[src/rtl/pos_cell_access_if.sv]
// rtl/pos_cell_access_if.sv - request, stream and RAM port bundle of the position cell controller
interface pos_cell_access_if #(
    parameter int DATA_WIDTH = 96,
    parameter int ADDR_WIDTH = 8
);
    logic                  rd_start;
    logic                  rd_busy;
    logic                  out_valid;
    logic [DATA_WIDTH-1:0] out_data;
    logic [ADDR_WIDTH-1:0] out_pid;
    logic                  rd_done;
    logic                  wr_req;
    logic [ADDR_WIDTH-1:0] wr_addr;
    logic [DATA_WIDTH-1:0] wr_data;
    logic                  wr_ack;
    logic                  wr_err;
    logic [ADDR_WIDTH-1:0] mem_address;
    logic [DATA_WIDTH-1:0] mem_data;
    logic                  mem_rden;
    logic                  mem_wren;
    logic [DATA_WIDTH-1:0] mem_q;

    modport master (
        output rd_start, wr_req, wr_addr, wr_data, mem_q,
        input  rd_busy, out_valid, out_data, out_pid, rd_done, wr_ack, wr_err,
        input  mem_address, mem_data, mem_rden, mem_wren
    );

    modport slave (
        input  rd_start, wr_req, wr_addr, wr_data, mem_q,
        output rd_busy, out_valid, out_data, out_pid, rd_done, wr_ack, wr_err,
        output mem_address, mem_data, mem_rden, mem_wren
    );
endinterface

[src/rtl/pos_cell_access_ctrl.sv]
// rtl/pos_cell_access_ctrl.sv - cell position RAM access: whole-cell read stream and motion-update writes
module pos_cell_access_ctrl #(
    parameter int DATA_WIDTH   = 96,
    parameter int ADDR_WIDTH   = 8,
    parameter int PARTICLE_NUM = 220
) (
    input  logic             i_clk,
    input  logic             i_rst_n,
    pos_cell_access_if.slave io_bus
);
    localparam logic [ADDR_WIDTH-1:0] LAST_PID = ADDR_WIDTH'(PARTICLE_NUM - 1);

    typedef enum logic [2:0] {S_IDLE, S_CNT_RD, S_CNT_WAIT, S_STREAM, S_DRAIN} state_t;

    state_t                r_state, w_next_state;
    logic                  r_wait;
    logic [ADDR_WIDTH-1:0] r_n;
    logic                  r_iss_v, r_p1_v, r_out_valid;
    logic [ADDR_WIDTH-1:0] r_p1_pid, r_out_pid;
    logic                  r_rd_busy, r_rd_done, r_wr_ack, r_wr_err;
    logic [ADDR_WIDTH-1:0] r_mem_address;
    logic [DATA_WIDTH-1:0] r_mem_data;
    logic                  r_mem_rden, r_mem_wren;

    logic                  w_iss_v, w_rd_done, w_wr_ack, w_wr_err;
    logic [ADDR_WIDTH-1:0] w_mem_address;
    logic [DATA_WIDTH-1:0] w_mem_data;
    logic                  w_mem_rden, w_mem_wren;
    logic [ADDR_WIDTH-1:0] w_cnt, w_issue_addr;
    logic                  w_wr_bad;

    // Particle count from RAM word 0, clamped to the last valid particle slot
    assign w_cnt        = (io_bus.mem_q[ADDR_WIDTH-1:0] > LAST_PID) ? LAST_PID
                                                                    : io_bus.mem_q[ADDR_WIDTH-1:0];
    assign w_issue_addr = r_mem_address + ADDR_WIDTH'(1);
    assign w_wr_bad     = io_bus.wr_addr > LAST_PID;

    always_ff @(posedge i_clk or negedge i_rst_n) begin
        if (!i_rst_n) begin
            r_state       <= S_IDLE;
            r_wait        <= 1'b0;
            r_n           <= '0;
            r_iss_v       <= 1'b0;
            r_p1_v        <= 1'b0;
            r_p1_pid      <= '0;
            r_out_valid   <= 1'b0;
            r_out_pid     <= '0;
            r_rd_busy     <= 1'b0;
            r_rd_done     <= 1'b0;
            r_wr_ack      <= 1'b0;
            r_wr_err      <= 1'b0;
            r_mem_address <= '0;
            r_mem_data    <= '0;
            r_mem_rden    <= 1'b0;
            r_mem_wren    <= 1'b0;
        end else begin
            r_state       <= w_next_state;
            r_wait        <= (r_state == S_CNT_WAIT) && !r_wait;
            if ((r_state == S_CNT_WAIT) && r_wait) r_n <= w_cnt;
            // Issue flag and pid shadow the two-cycle RAM read latency
            r_iss_v       <= w_iss_v;
            r_p1_v        <= r_iss_v;
            r_p1_pid      <= r_mem_address;
            r_out_valid   <= r_p1_v;
            r_out_pid     <= r_p1_v ? r_p1_pid : '0;
            r_rd_busy     <= (w_next_state != S_IDLE);
            r_rd_done     <= w_rd_done;
            r_wr_ack      <= w_wr_ack;
            r_wr_err      <= w_wr_err;
            r_mem_address <= w_mem_address;
            r_mem_data    <= w_mem_data;
            r_mem_rden    <= w_mem_rden;
            r_mem_wren    <= w_mem_wren;
        end
    end

    always_comb begin
        w_next_state = r_state;
        case (r_state)
            S_IDLE:     if (io_bus.rd_start) w_next_state = S_CNT_RD;
            S_CNT_RD:   w_next_state = S_CNT_WAIT;
            S_CNT_WAIT: if (r_wait) w_next_state = (w_cnt > ADDR_WIDTH'(1)) ? S_STREAM : S_DRAIN;
            S_STREAM:   if (w_issue_addr == r_n) w_next_state = S_DRAIN;
            S_DRAIN:    if (r_rd_done) w_next_state = S_IDLE;
            default:    w_next_state = S_IDLE;
        endcase
    end

    always_comb begin
        w_iss_v       = 1'b0;
        w_rd_done     = 1'b0;
        w_wr_ack      = 1'b0;
        w_wr_err      = 1'b0;
        w_mem_address = '0;
        w_mem_data    = '0;
        w_mem_rden    = 1'b0;
        w_mem_wren    = 1'b0;
        case (r_state)
            S_IDLE: begin
                if (io_bus.rd_start) begin
                    w_mem_rden = 1'b1;
                end else if (io_bus.wr_req) begin
                    w_wr_ack = 1'b1;
                    w_wr_err = w_wr_bad;
                    if (!w_wr_bad) begin
                        w_mem_wren    = 1'b1;
                        w_mem_address = io_bus.wr_addr;
                        w_mem_data    = io_bus.wr_data;
                    end
                end
            end
            S_CNT_WAIT: begin
                if (r_wait) begin
                    if (w_cnt == '0) begin
                        w_rd_done = 1'b1;
                    end else begin
                        w_iss_v       = 1'b1;
                        w_mem_rden    = 1'b1;
                        w_mem_address = ADDR_WIDTH'(1);
                    end
                end
            end
            S_STREAM: begin
                w_iss_v       = 1'b1;
                w_mem_rden    = 1'b1;
                w_mem_address = w_issue_addr;
            end
            // Last particle leaves the pipe when stage 1 is full and nothing follows it
            S_DRAIN:  w_rd_done = r_p1_v && !r_iss_v && !r_rd_done;
            default:  ;
        endcase
    end

    assign io_bus.rd_busy     = r_rd_busy;
    assign io_bus.out_valid   = r_out_valid;
    assign io_bus.out_pid     = r_out_pid;
    assign io_bus.out_data    = io_bus.mem_q;
    assign io_bus.rd_done     = r_rd_done;
    assign io_bus.wr_ack      = r_wr_ack;
    assign io_bus.wr_err      = r_wr_err;
    assign io_bus.mem_address = r_mem_address;
    assign io_bus.mem_data    = r_mem_data;
    assign io_bus.mem_rden    = r_mem_rden;
    assign io_bus.mem_wren    = r_mem_wren;
endmodule

[src/flat_wrapper.sv]
// flat-port wrapper written by rule: the top's interface ports become plain ports
module pos_cell_access_ctrl_flat 
#(
    parameter int DATA_WIDTH   = 96,
    parameter int ADDR_WIDTH   = 8,
    parameter int PARTICLE_NUM = 220
)
  (i_clk, i_rst_n, io_bus_rd_start, io_bus_wr_req, io_bus_wr_addr, io_bus_wr_data, io_bus_mem_q, io_bus_rd_busy, io_bus_out_valid, io_bus_out_data, io_bus_out_pid, io_bus_rd_done, io_bus_wr_ack, io_bus_wr_err, io_bus_mem_address, io_bus_mem_data, io_bus_mem_rden, io_bus_mem_wren);
  pos_cell_access_if #(.DATA_WIDTH(DATA_WIDTH), .ADDR_WIDTH(ADDR_WIDTH)) io_bus_i ();
  input  logic i_clk;
  input  logic i_rst_n;
  input wire logic [$bits(io_bus_i.rd_start)-1:0] io_bus_rd_start;
  input wire logic [$bits(io_bus_i.wr_req)-1:0] io_bus_wr_req;
  input wire logic [$bits(io_bus_i.wr_addr)-1:0] io_bus_wr_addr;
  input wire logic [$bits(io_bus_i.wr_data)-1:0] io_bus_wr_data;
  input wire logic [$bits(io_bus_i.mem_q)-1:0] io_bus_mem_q;
  output wire logic [$bits(io_bus_i.rd_busy)-1:0] io_bus_rd_busy;
  output wire logic [$bits(io_bus_i.out_valid)-1:0] io_bus_out_valid;
  output wire logic [$bits(io_bus_i.out_data)-1:0] io_bus_out_data;
  output wire logic [$bits(io_bus_i.out_pid)-1:0] io_bus_out_pid;
  output wire logic [$bits(io_bus_i.rd_done)-1:0] io_bus_rd_done;
  output wire logic [$bits(io_bus_i.wr_ack)-1:0] io_bus_wr_ack;
  output wire logic [$bits(io_bus_i.wr_err)-1:0] io_bus_wr_err;
  output wire logic [$bits(io_bus_i.mem_address)-1:0] io_bus_mem_address;
  output wire logic [$bits(io_bus_i.mem_data)-1:0] io_bus_mem_data;
  output wire logic [$bits(io_bus_i.mem_rden)-1:0] io_bus_mem_rden;
  output wire logic [$bits(io_bus_i.mem_wren)-1:0] io_bus_mem_wren;
  assign io_bus_i.rd_start = io_bus_rd_start;
  assign io_bus_i.wr_req = io_bus_wr_req;
  assign io_bus_i.wr_addr = io_bus_wr_addr;
  assign io_bus_i.wr_data = io_bus_wr_data;
  assign io_bus_i.mem_q = io_bus_mem_q;
  assign io_bus_rd_busy = io_bus_i.rd_busy;
  assign io_bus_out_valid = io_bus_i.out_valid;
  assign io_bus_out_data = io_bus_i.out_data;
  assign io_bus_out_pid = io_bus_i.out_pid;
  assign io_bus_rd_done = io_bus_i.rd_done;
  assign io_bus_wr_ack = io_bus_i.wr_ack;
  assign io_bus_wr_err = io_bus_i.wr_err;
  assign io_bus_mem_address = io_bus_i.mem_address;
  assign io_bus_mem_data = io_bus_i.mem_data;
  assign io_bus_mem_rden = io_bus_i.mem_rden;
  assign io_bus_mem_wren = io_bus_i.mem_wren;
  pos_cell_access_ctrl #(.DATA_WIDTH(DATA_WIDTH), .ADDR_WIDTH(ADDR_WIDTH), .PARTICLE_NUM(PARTICLE_NUM)) u_core (.i_clk(i_clk), .i_rst_n(i_rst_n), .io_bus(io_bus_i));
endmodule
[config.mk]
export PLATFORM = asap7
export DESIGN_NAME = pos_cell_access_ctrl_flat
export DESIGN_NICKNAME = d
export VERILOG_FILES = /design/src/rtl/pos_cell_access_if.sv /design/src/rtl/pos_cell_access_ctrl.sv /design/src/flat_wrapper.sv
export SDC_FILE = /design/constraint.sdc
export NUM_CORES = 1
export LEC_CHECK = 0
export ABC_AREA = 1
export BUFFER_PORTS_ARGS = -buffer_cell BUFx2_ASAP7_75t_R
export CAP_MARGIN = 25
export CORE_UTILIZATION = 25
export CORNER = BC
export DETAILED_ROUTE_END_ITERATION = 8
export MAX_ROUTING_LAYER = M5
export RECOVER_POWER = 50
export SETUP_SLACK_MARGIN = 2.0
export SLEW_MARGIN = 30
export SYNTH_ARGS = -nofsm -noshare
export SYNTH_HDL_FRONTEND = slang
export SYNTH_SLANG_ARGS = --single-unit
[constraint.sdc]
# times in ps, capacitances in fF
create_clock -name i_clk -period 469 [get_ports i_clk]
set_input_delay 46.9 -clock i_clk [delete_from_list [all_inputs] [get_ports i_clk]]
set_output_delay 46.9 -clock i_clk [all_outputs]
set_load 1 [all_outputs]
; Yosys cells after proc, flatten, opt, wreduce, memory -nomap -nowiden
; Index checks and enable logic that the tools add are counted.
[word_totals]
reg_bits = 141
[classes]
reduce_logical = 10
mux = 36
addsub = 1
n_eq_ne = 5
order_cmp = 3
[op_table]
columns = op, count
row1 = two-way mux 96 bit, 4
row2 = two-way mux 8 bit, 6
row3 = one-hot mux 8 bit (3 select lines), 1
row4 = > comparator 8 bit (second input constant), 2
row5 = two-way mux 1 bit, 16
row6 = two-way mux 3 bit, 5
row7 = one-hot mux 3 bit (5 select lines), 1
row8 = adder 8 x 1 -> 8 bit (second input constant), 1
row9 = equality test 8 bit, 1
row10 = > comparator 8 x 1 -> 1 bit (second input constant), 1
row11 = zero test 8 bit, 1
row12 = equality test 3 x 2 -> 1 bit (second input constant), 2
row13 = logical AND 1 bit, 4
row14 = one-hot mux 1 bit (2 select lines), 2
row15 = equality test 3 x 1 -> 1 bit (second input constant), 1
row16 = equality test 3 bit (second input constant), 1
row17 = zero test 1 bit, 3
row18 = zero test 3 bit, 1
row19 = one-hot mux 1 bit (3 select lines), 1
row20 = nonzero test 3 bit, 1

; Logic depth before layout (Yosys ltp)
; Gate-level depths: netlist (run 1).
[depth]
word_depth = 7
mapped_depth = 11
depth_no_buf = 10

; Worst setup path before layout (run 1)
; OpenSTA, ideal clock, no wires.
[synth_path]
kind = register to register
from = reg u_core.r_mem_address[0] (netlist: u_core.io_bus.mem_address[0])
to = reg u_core.r_rd_busy (netlist: u_core.io_bus.rd_busy)
required_ps = 453.9
setup_ps = 15.1
synth_period_minus_slack_ps = 211.0
n_path_buf = 1
setup_slack_ps = 258.0
path_stages_with_launch = 12
arrival_time_ps = 196.0
path_cell_list = DFFASRHQNx1 > BUFx6f > NOR2x2 > NAND2x2 > NOR2x2 > XOR2x2 > XOR2x2 > NAND2x2 > INVx2 > AOI21x1 > NOR3x1 > NAND2x1
[synth_between]
elab_chain_len = 5
[synth_rtl]
columns = element, line_no
row1 = start: declaration, pos_cell_access_ctrl.sv:21  ; logic [ADDR_WIDTH-1:0] r_mem_address;
row2 = start signal: assignment, pos_cell_access_ctrl.sv:70  ; r_mem_address <= w_mem_address;
row3 = adder 8 x 1 -> 8 bit, pos_cell_access_ctrl.sv:35  ; assign w_issue_addr = r_mem_address + ADDR_WIDTH'(1);
row4 = equality test 8 bit, pos_cell_access_ctrl.sv:83  ; S_STREAM: if (w_issue_addr == r_n) w_next_state = S_DRAIN;
row5 = two-way mux 3 bit, pos_cell_access_ctrl.sv:83
row6 = one-hot mux 3 bit (5 select lines), pos_cell_access_ctrl.sv:79  ; case (r_state)
row7 = nonzero test 3 bit, pos_cell_access_ctrl.sv:66  ; r_rd_busy <= (w_next_state != S_IDLE);
row8 = end signal: assignment, pos_cell_access_ctrl.sv:66
row9 = end: declaration, pos_cell_access_ctrl.sv:20  ; logic r_rd_busy, r_rd_done, r_wr_ack, r_wr_err;
; Every way passes these cells.
; A chain may end at the register's enable or synchronous reset.

; Worst setup path after layout (run 1)
; Ends and elaborated chain as after synthesis.

==> qor.yml, run 1 <==
placed_design:
  post_dp_cell_area_um2: 109
  gp_congestion: 0.573
  portBuffers: 242
  place.detailed.hpwl_um: 1550
critical_path:
  cp_max_fo: 8
  worst-setup-path-type: "reg2reg"
  cp-end-kind: "flop"
  required_ps: 517
  worst_ep_arrival_time_ps: 296
  start_kind: "flop"
  path_cells: "NOR2x2, NAND2x2, NOR2x2, XOR2x2, XOR2x2, NAND2x2, INVx2, AOI21x1, NOR3x1, NAND2x1"
  crit_family: "simple AND/OR/NAND/NOR gates"
  path_buf_inv: 1
  slowest_delay_ps: 69
  slowest_stage: "DFFASRHQNx1"
final_layout:
  design_area_um2: 123
  drive_gt1_frac: 0.503
  utilization: 0.350
  area_growth_pct: 38.2
  final_net_count: 1218
  antenna_cells: 0
  fill_cells: 1660
yosys:
  async_flop_share: 1.00
  dominantRegCellSynth: "DFFASRHQNx1"
  syn_area_um2: 88.7
  yosys-top-cells-area: "DFFASRHQNx1 60%, AND2x2 10%, BUFx2 9.0%, INVx1 7.3%, NOR2x1 2.2%"
  avgSynthCellArea_um2: 0.146
  synth_comb_area_leader: "simple AND/OR/NAND/NOR gates"
  synthTopCellsByCount: "147 x INVx1, 141 x DFFASRHQNx1, 109 x BUFx2"
  ys.warnings.count: 1
  synth_cell_types: 31
  yosysTopAreaCellShare: 0.603
  synthAdderAreaFrac: 0
  syn_inst: 608
  synth.most_common_cell: "INVx1"
  yosysTopAreaCell: "DFFASRHQNx1"
  synth_compound_area_frac: 0.0441
  ys_seq_area_frac: 0.603
  synthSimpleGateAreaFrac: 0.169
  synth_xor_area_frac: 0.0163
  synth_seq_cells: 141
sta:
  worstMarginPinSlew_ps: 157
  finalHoldViolations: 0
  fin_crit_sh: 0.529
  fmaxAchievable_ghz: 4.03
  period_needed_ps: 248
  slew_viol_final: 0
  setup_tns_ps: 0
  clock_skew_ps: 3.94
  setup_viol: 0
  rsz0062_at_grt: "no"
  slew_headroom: 0.509
detailed_routing:
  wl_m2_um: 656
  first_iter_violations: 95
  drc: 0
  drt-pass1-iter-count: 3
  antenna_left: 0
  vias_per_cell: 5.24
  finalWirelength_um: 2030
  wl_per_cell_um: 1.74
  vias: 6097
  route.m4.wl_um: 237
  routed-wl-m3_um: 972
global_route:
  grt_pass1_vias: 6301
  grt_util_all_layers: 0.0760
  grt_start_max_net_pins: 75
  grt_overflow: 0
  grt_pass1_wl_um: 3140
clock_tree:
  clock_path_buffers: 2
  cts_buffers: 17
  cts-root-buf: "BUFx4"
  clock_latency_ps: 63
  cts_sinks: 141
  htreeDepth: 4
  clk_pin_slew_ps: 12
  cts_tree: "done"
status:
  outcome: "finished clean"
die:
  rows: 69
  coreArea_um2: 350
  io-pin-count: 419
  initial_core_util: 0.253
  die_w_um: 20.8
  die_area_um2: 434
  die_h_um: 20.8
flow_run:
  maxCapViolations: 0
power:
  peakVddDrop_v: 0.00262
  p_leak_nw: 56.8
  power_density_nw_per_um2: 10000
min_path:
  hold_path.class: "in2reg"
metrics by stage:
| stage | power (W) | hold WS (ps) | setup WS, ps | instances |
|---|---|---|---|---|
| floorplan | 0.000667 | 30.0 | 258 | 748 |
| detailed placement | 0.000740 | 34.5 | 195 | 1020 |
| global placement | 0.000735 | 33.3 | 191 | 1019 |
| CTS | 0.00124 | 1.17 | 194 | 1161 |
| global route | 0.00127 | 0.288 | 212 | 1164 |
| finish | 0.00123 | 5.29 | 221 | 1164 |
placed cells by master (no fill, tap or decap), drive strengths merged, types with 8 or more instances in the layout:
master,n
AND2,103
NAND2,13
AND3,8
INV,156
XOR2,8
DFFASRHQN,141
BUF,383
TIEHI,141
NOR2,24
timing repair:
action                    4_1_cts  5_1_grt
hold buffers                  110        1
setup buffers                   0        0
hold endpoints to repair      139        1
gates resized for setup         0        0
state kept, by name (all words and copies together), names as in the netlist:
| name | cells |
|---|---|
| u_core.io_bus.mem_rden | 1 |
| u_core.io_bus.wr_ack | 1 |
| u_core.r_iss_v | 1 |
| u_core.io_bus.rd_done | 1 |
| u_core.r_state | 3 |
| u_core.r_n | 8 |
| u_core.io_bus.mem_address | 8 |
| u_core.io_bus.mem_data | 96 |
| u_core.io_bus.out_pid | 8 |
| u_core.io_bus.out_valid | 1 |
| u_core.r_p1_v | 1 |
| u_core.r_wait | 1 |
| u_core.io_bus.wr_err | 1 |
| u_core.io_bus.mem_wren | 1 |
| u_core.io_bus.rd_busy | 1 |
| u_core.r_p1_pid | 8 |
routing by layer:
metal  GRT usage  vias to the layer above  part of all wire
M1             -                     2318                 -
M2         0.106                     3069              0.32
M3         0.117                      366              0.48
M4        0.0352                      344              0.12
M5        0.0288                        0             0.079
M6             -                        0                 0
M7             -                        -                 0
worst register-to-register path: stages, from the launching register on:
cell and delay (ps):
DFFASRHQNx1 69, NOR2x2 32, NAND2x2 20, NOR2x2 13, XOR2x2 27, XOR2x2 22, NAND2x2 10, INVx2 6
AOI21x1 13, NOR3x1 12, NAND2x1 9
final cells by class:
type / instances / area (um2) / area share
clock inverters: 7 / 0.598 / 0.00488
inverters: 149 / 6.53 / 0.0533
multi-input cells: 205 / 20.4 / 0.166
tie cells: 141 / 6.17 / 0.0503
flip-flops and latches: 141 / 53.5 / 0.436
well taps: 138 / 4.02 / 0.0328
clock buffers: 24 / 4.72 / 0.0385
repair buffers: 359 / 26.7 / 0.218
path summary, 6_finish.rpt:
| path | to | cells past startpoint | slack [ps] | start |
|---|---|---|---|---|
| setup / recovery | u_core.io_bus.rd_busy | 10 | 221 | u_core.io_bus.mem_address[0] |
| hold / removal | u_core.io_bus.mem_data[12] | 3 | 5 | io_bus_wr_data[12] |
| setup reg to reg | u_core.io_bus.rd_busy | 10 | 221 | u_core.io_bus.mem_address[0] |
| hold reg to reg | u_core.io_bus.out_pid[5] | 1 | 33 | u_core.r_p1_pid[5] |
| max in group asynchronous | u_core.io_bus.mem_data[23] | 3 | 336 | i_rst_n |
| min in group asynchronous | u_core.io_bus.mem_address[1] | 2 | 15 | i_rst_n |
power breakdown:
part | total (W) | switching [W] | internal (W)
clock | 0.000476 | 0.000187 | 0.000289
combinational | 0.000330 | 0.000162 | 0.000169
sequential | 0.000421 | 0.0000420 | 0.000379
kinds of logic after synthesis:
logic type             count (synthesis)
buffers and inverters                261
AND/OR/NAND/NOR                      162
flip-flops                           141
AO/OA/AOI/OAI                         34
XOR/XNOR                               9
other                                  1
No activity file was read; power rests on OpenSTA's default activity.
==> inputs of run 2 (changes only) <==
==> constraint.sdc (replaced) <==
# times in ps, capacitances in fF
create_clock -name i_clk -period 256 [get_ports i_clk]
set_input_delay 25.6 -clock i_clk [delete_from_list [all_inputs] [get_ports i_clk]]
set_output_delay 25.6 -clock i_clk [all_outputs]
set_load 1 [all_outputs]
==> run 2 against run 1 <==
Clock power rose by 81%. Sequential power rose by 81%. Highest routed layer unchanged. Total power rose by 90%. Via count rose by 16%. Worst hold slack got worse by 1.5 ps. Critical path depth did not move. Cell count rose by 20%. Core utilization rose by 4.7 points.
==> qor.yml, run 2 (synthesis gave the netlist of run 1 again) <==
die:
  rows: 69
  die_w_um: 20.8
  initial_core_util: 0.253
  io-pin-count: 419
  die_h_um: 20.8
  coreArea_um2: 350
  die_area_um2: 434
clock_tree:
  cts-root-buf: "BUFx4"
  ctsResizeCount: 0
  clk_pin_slew_ps: 12
  cts_buffers: 17
  clock_latency_ps: 63
  cts_tree: "done"
  htreeDepth: 4
  cts_sinks: 141
  clock_path_buffers: 2
final_layout:
  design_area_um2: 139
  final_cell_mix: "589 x BUFx2, 148 x INVx1, 141 x DFFASRHQNx1, 141 x TIEHIx1, 103 x AND2x2"
  final_net_count: 1448
  largest_reg_flops: 96
  area_growth_pct: 56.8
  antenna_cells: 0
  drive_gt1_frac: 0.594
  utilization: 0.397
  layout_commonest_cell: "BUFx2"
global_route:
  grt_pass1_wl_um: 3390
  grt_start_max_net_pins: 48
  grt_util_all_layers: 0.0824
  grt_pass1_vias: 6823
  grt_overflow: 0
power:
  seqPwrFrac: 0.326
  power_density_nw_per_um2: 16800
  p_int_w: 0.00162
  clockPowerShare: 0.370
  peakVddDrop_v: 0.00541
  p_leak_nw: 68.8
  switching_share: 0.308
  p_comb_frac: 0.304
  power.switching_w: 0.000718
critical_path:
  worst_ep_arrival_time_ps: 277
  worst-setup-path-type: "reg2reg"
  start_kind: "flop"
  required_ps: 304
  cp_max_fo: 4
  cp-end-kind: "flop"
status:
  outcome: "finished clean"
sta:
  setup_viol: 0
  rsz0062_at_grt: "no"
  worstMarginPinSlew_ps: 169
  clock_skew_ps: 3.75
  setup_tns_ps: 0
  slew_viol_final: 0
  period_needed_ps: 229
  fmaxAchievable_ghz: 4.37
  fin_crit_sh: 0.894
  finalHoldViolations: 0
  slew_headroom: 0.473
placed_design:
  gp_congestion: 0.607
  portBuffers: 242
  place.detailed.hpwl_um: 1580
  post_dp_cell_area_um2: 109
detailed_routing:
  drc: 0
  wl_m2_um: 719
  top_layer_used: "M5"
  vias_per_cell: 5.09
  finalWirelength_um: 2270
  drt-pass1-iter-count: 3
  routed-wl-m3_um: 1110
  antenna_left: 0
  vias: 7093
  wl_per_cell_um: 1.63
  first_iter_violations: 90
  route.m4.wl_um: 256
flow_run:
  maxCapViolations: 0
min_path:
  hold_path.class: "in2reg"
run 2: worst max-delay path, stage by stage, from the launching register on:
cell and delay [ps]:
DFFASRHQNx1 55, INVx1 25, NAND2x2 20, NOR2x2 13
XOR2x2 27, XOR2x2 22, NAND2x2 10, INVx2 6
AOI21x1 13, NOR3x1 12, NAND2x1 9
run 2: worst paths after layout:
check / startpoint / to / slack, ps / cells past startpoint
max in group asynchronous: i_rst_n / u_core.io_bus.mem_data[28] / 140 / 4
setup / recovery: u_core.io_bus.mem_address[2] / u_core.io_bus.rd_busy / 27 / 10
min in group asynchronous: i_rst_n / u_core.io_bus.mem_data[55] / 13 / 3
setup reg to reg: u_core.io_bus.mem_address[2] / u_core.io_bus.rd_busy / 27 / 10
hold reg to reg: u_core.r_iss_v / u_core.r_p1_v / 32 / 1
hold / removal: io_bus_rd_start / u_core.io_bus.mem_rden / 4 / 4
run 2: per-stage QoR:
stage                     worst slack (ps)  hold WS (ps)  instances  power (W)
after floorplan                       45.0          8.70        748    0.00122
after CTS                             35.4         -29.9       1272    0.00231
after global placement                41.2          33.6       1028    0.00136
after global routing                  18.8       -0.0231       1394    0.00243
final                                 27.2          3.77       1394    0.00233
after detailed placement              38.1          34.0       1028    0.00136
run 2: metal layers:
metal,vias to the layer above,track usage
M1,2778,-
M3,387,0.127
M6,0,-
M7,-,-
M5,0,0.0333
M2,3563,0.112
M4,365,0.0394
run 2: cell type report:
type | instances | area, um2
clock buffers | 28 | 5.06
clock inverters | 3 | 0.248
fillers | 1657 | 211
inverters | 149 | 6.53
multi-input cells | 205 | 20.4
flip-flops and latches | 141 | 53.5
well taps | 138 | 4.02
tie cells | 141 | 6.17
repair buffers | 589 | 43.2
run 2: power by group through the flow:
| stage | Clock [W] | Combinational, W | Sequential (W) |
|---|---|---|---|
| 2_1_floorplan | 0 | 0.000472 | 0.000751 |
| 3_3_place_gp | 0 | 0.000585 | 0.000773 |
| 3_5_place_dp | 0 | 0.000588 | 0.000774 |
| 4_1_cts | 0.000886 | 0.000667 | 0.000762 |
| 5_1_grt | 0.000911 | 0.000752 | 0.000767 |
| 6_report | 0.000863 | 0.000710 | 0.000760 |
run 2: timing repair:
action                                 4_1_cts  5_1_grt
setup buffers                                0        0
endpoints found under the hold margin      158       87
hold buffers                               213      122
==> inputs of run 3 (changes only) <==
--- a/config.mk
+++ b/config.mk
@@ -5,7 +5,6 @@
 export SDC_FILE = /design/constraint.sdc
 export NUM_CORES = 1
 export LEC_CHECK = 0
-export ABC_AREA = 1
 export BUFFER_PORTS_ARGS = -buffer_cell BUFx2_ASAP7_75t_R
 export CAP_MARGIN = 25
 export CORE_UTILIZATION = 25
@@ -13,8 +12,10 @@
 export DETAILED_ROUTE_END_ITERATION = 8
 export MAX_ROUTING_LAYER = M5
 export RECOVER_POWER = 50
+export REMOVE_ABC_BUFFERS = 1
 export SETUP_SLACK_MARGIN = 2.0
 export SLEW_MARGIN = 30
 export SYNTH_ARGS = -nofsm -noshare
 export SYNTH_HDL_FRONTEND = slang
 export SYNTH_SLANG_ARGS = --single-unit
+export TNS_END_PERCENT = 10
==> run 3 against run 2 <==
Total power shrank 3.2%. Worst hold slack got worse by 1.1 ps. Design area down 1.7%. Die area is 1.3% lower. Global-route usage rose by 3.3 points. Clock-buffer cell count fell by 9. Worst setup slack gained 14 ps. Synthesized area is 1.4% lower. Largest power group unchanged.
==> qor.yml, run 3 <==
status:
  outcome: "finished clean"
sta:
  clock_skew_ps: 5.14
  period_needed_ps: 215
  finalHoldViolations: 0
  fmaxAchievable_ghz: 4.66
  slew_headroom: 0.466
  worstMarginPinSlew_ps: 171
  rsz0062_at_grt: "no"
  setup_viol: 0
  slew_viol_final: 0
  fin_crit_sh: 0.839
clock_tree:
  clk_pin_slew_ps: 12
  htreeDepth: 4
  cts-root-buf: "BUFx4"
  cts_buffers: 17
  clock_path_buffers: 2
  cts_sinks: 141
  cts_tree: "done"
  clock_latency_ps: 61
global_route:
  grt_start_max_net_pins: 53
  grt_pass1_vias: 6691
  grt_overflow: 0
  grt_util_all_layers: 0.116
  grt_pass1_wl_um: 4520
yosys:
  syn_inst: 593
  yosysTopAreaCell: "DFFASRHQNx1"
  yosys-top-cells-area: "DFFASRHQNx1 61%, AND3x1 10%, BUFx2 10%, INVx1 6.9%, NOR2x1 1.3%"
  synth_cell_types: 32
  synth_seq_cells: 141
  dominantRegCellSynth: "DFFASRHQNx1"
  avgSynthCellArea_um2: 0.147
  syn_area_um2: 87.4
  async_flop_share: 1.00
  ys_seq_area_frac: 0.612
  yosysTopAreaCellShare: 0.612
  ys.warnings.count: 1
  synthTopCellsByCount: "141 x DFFASRHQNx1, 137 x INVx1, 120 x BUFx2"
  synth.most_common_cell: "DFFASRHQNx1"
detailed_routing:
  first_iter_violations: 167
  drc: 0
  finalWirelength_um: 3360
  antenna_left: 0
  drt-pass1-iter-count: 4
  wl_per_cell_um: 2.46
  vias_per_cell: 5.68
  vias: 7759
final_layout:
  final_net_count: 1421
  drive_gt1_frac: 0.525
  antenna_cells: 0
  layout_commonest_cell: "BUFx2"
  area_growth_pct: 56.4
  largest_reg_flops: 96
  fill_cells: 1645
  design_area_um2: 137
  fin_cells: 1365
  final_cell_mix: "579 x BUFx2, 141 x DFFASRHQNx1, 141 x TIEHIx1"
critical_path:
  required_ps: 306
  crit_start: "u_core.r_state[0]"
  worst-setup-path-type: "reg2reg"
  worst_ep_arrival_time_ps: 265
  start_kind: "flop"
  cp_max_fo: 38
  cp-end-kind: "flop"
  ff2ff_setup_slack_ps: 41
  timing.rr.start: "u_core.r_state[0]"
min_path:
  min-delay-start: "io_bus_wr_addr[2]"
  hold_path.class: "in2reg"
die:
  coreArea_um2: 342
  rows: 68
  io-pin-count: 419
  die_area_um2: 428
  die_h_um: 20.7
  die_w_um: 20.7
  initial_core_util: 0.255
placed_design:
  gp_congestion: 0.614
  place.detailed.hpwl_um: 2390
  placed_cells: 1002
  post_dp_cell_area_um2: 108
  portBuffers: 242
power:
  finalPower_w: 0.00226
  peakVddDrop_v: 0.00504
  power_density_nw_per_um2: 16500
  p_leak_nw: 65.7
flow_run:
  maxCapViolations: 0
==> run 3: cell count changes in the layout (fill, tap and decap cells not counted), moves of 6 or more <==
cell     previous run  this run
BUFx2             589       579
AND3x1              8       101
NOR2x1             21        13
OAI21x1             7         1
AND2x2            103         3
INVx1             148       136
==> run 3: routing by layer <==
layer / vias up / wire [um] / GRT usage
M1: 2829 / - / -
M2: 3893 / 1150 / 0.187
M5: 0 / 256 / 0.0403
M7: - / 0 / -
M4: 315 / 787 / 0.106
M3: 722 / 1170 / 0.120
M6: 0 / 0 / -
==> run 3: repair_timing <==
action | 4_1_cts | 5_1_grt
setup buffers | 0 | 0
resized for setup | 0 | 0
hold buffers | 207 | 125
hold endpoints to repair | 144 | 78
endpoints found under the setup margin | 0 | 0
==> run 3: final timing paths <==
kind,endpoint,cells after the start
worst max-delay path,u_core.io_bus.mem_data[45],4
worst min-delay path,u_core.io_bus.mem_address[2],4
max in group asynchronous,u_core.io_bus.mem_data[75],4
min in group asynchronous,u_core.r_p1_pid[6],4
worst min register to register,u_core.io_bus.out_pid[0],1
worst max register to register,u_core.io_bus.mem_data[45],4
==> run 3: where the power goes <==
| group | switching (W) | total, W | internal (W) |
|---|---|---|---|
| clock | 0.000361 | 0.000791 | 0.000430 |
| sequential | 0.0000821 | 0.000783 | 0.000701 |
| combinational | 0.000308 | 0.000686 | 0.000377 |
| total | 0.000752 | 0.00226 | 0.00151 |
==> run 3: layout make-up <==
cell class	instances	area (um2)	share of cell area
clock inverter	12	1.25	0.00918
sequential	141	53.5	0.391
tap	136	3.97	0.0290
tie	141	6.17	0.0451
clock buffer	19	3.67	0.0269
inverter	137	6.01	0.0440
timing repair buffer	587	43.1	0.315
multi-input combinational	192	19.0	0.139
==> run 3: stage by stage <==
step	setup TNS, ps	hold WS (ps)	worst slack (ps)	util
finish	0	2.64	41.2	0.400
global route	0	0.244	33.5	0.400
CTS	0	-29.5	42.2	0.373
detailed placement	0	35.3	45.2	0.315
global placement	0	34.6	45.8	0.315
floorplan	-4834	8.70	-59.9	-
==> run 3: critical path: stages, from the launching register on <==
cell and delay [ps]:
DFFASRHQNx1 57, AND5x2 61, BUFx6f 35, AND3x1 23
BUFx2 14
==> run 3: cell families (layout without fill, tap and decap cells) <==
logic type / after synthesis / count (layout) / synth area share
XOR/XNOR: 10 / 10 / 0.0189
AND/OR/NAND/NOR: 149 / 149 / 0.155
buffers and inverters: 259 / 755 / 0.172
flip-flops: 141 / 141 / 0.612
other: 1 / 141 / 0.000501
AO/OA/AOI/OAI: 33 / 33 / 0.0424
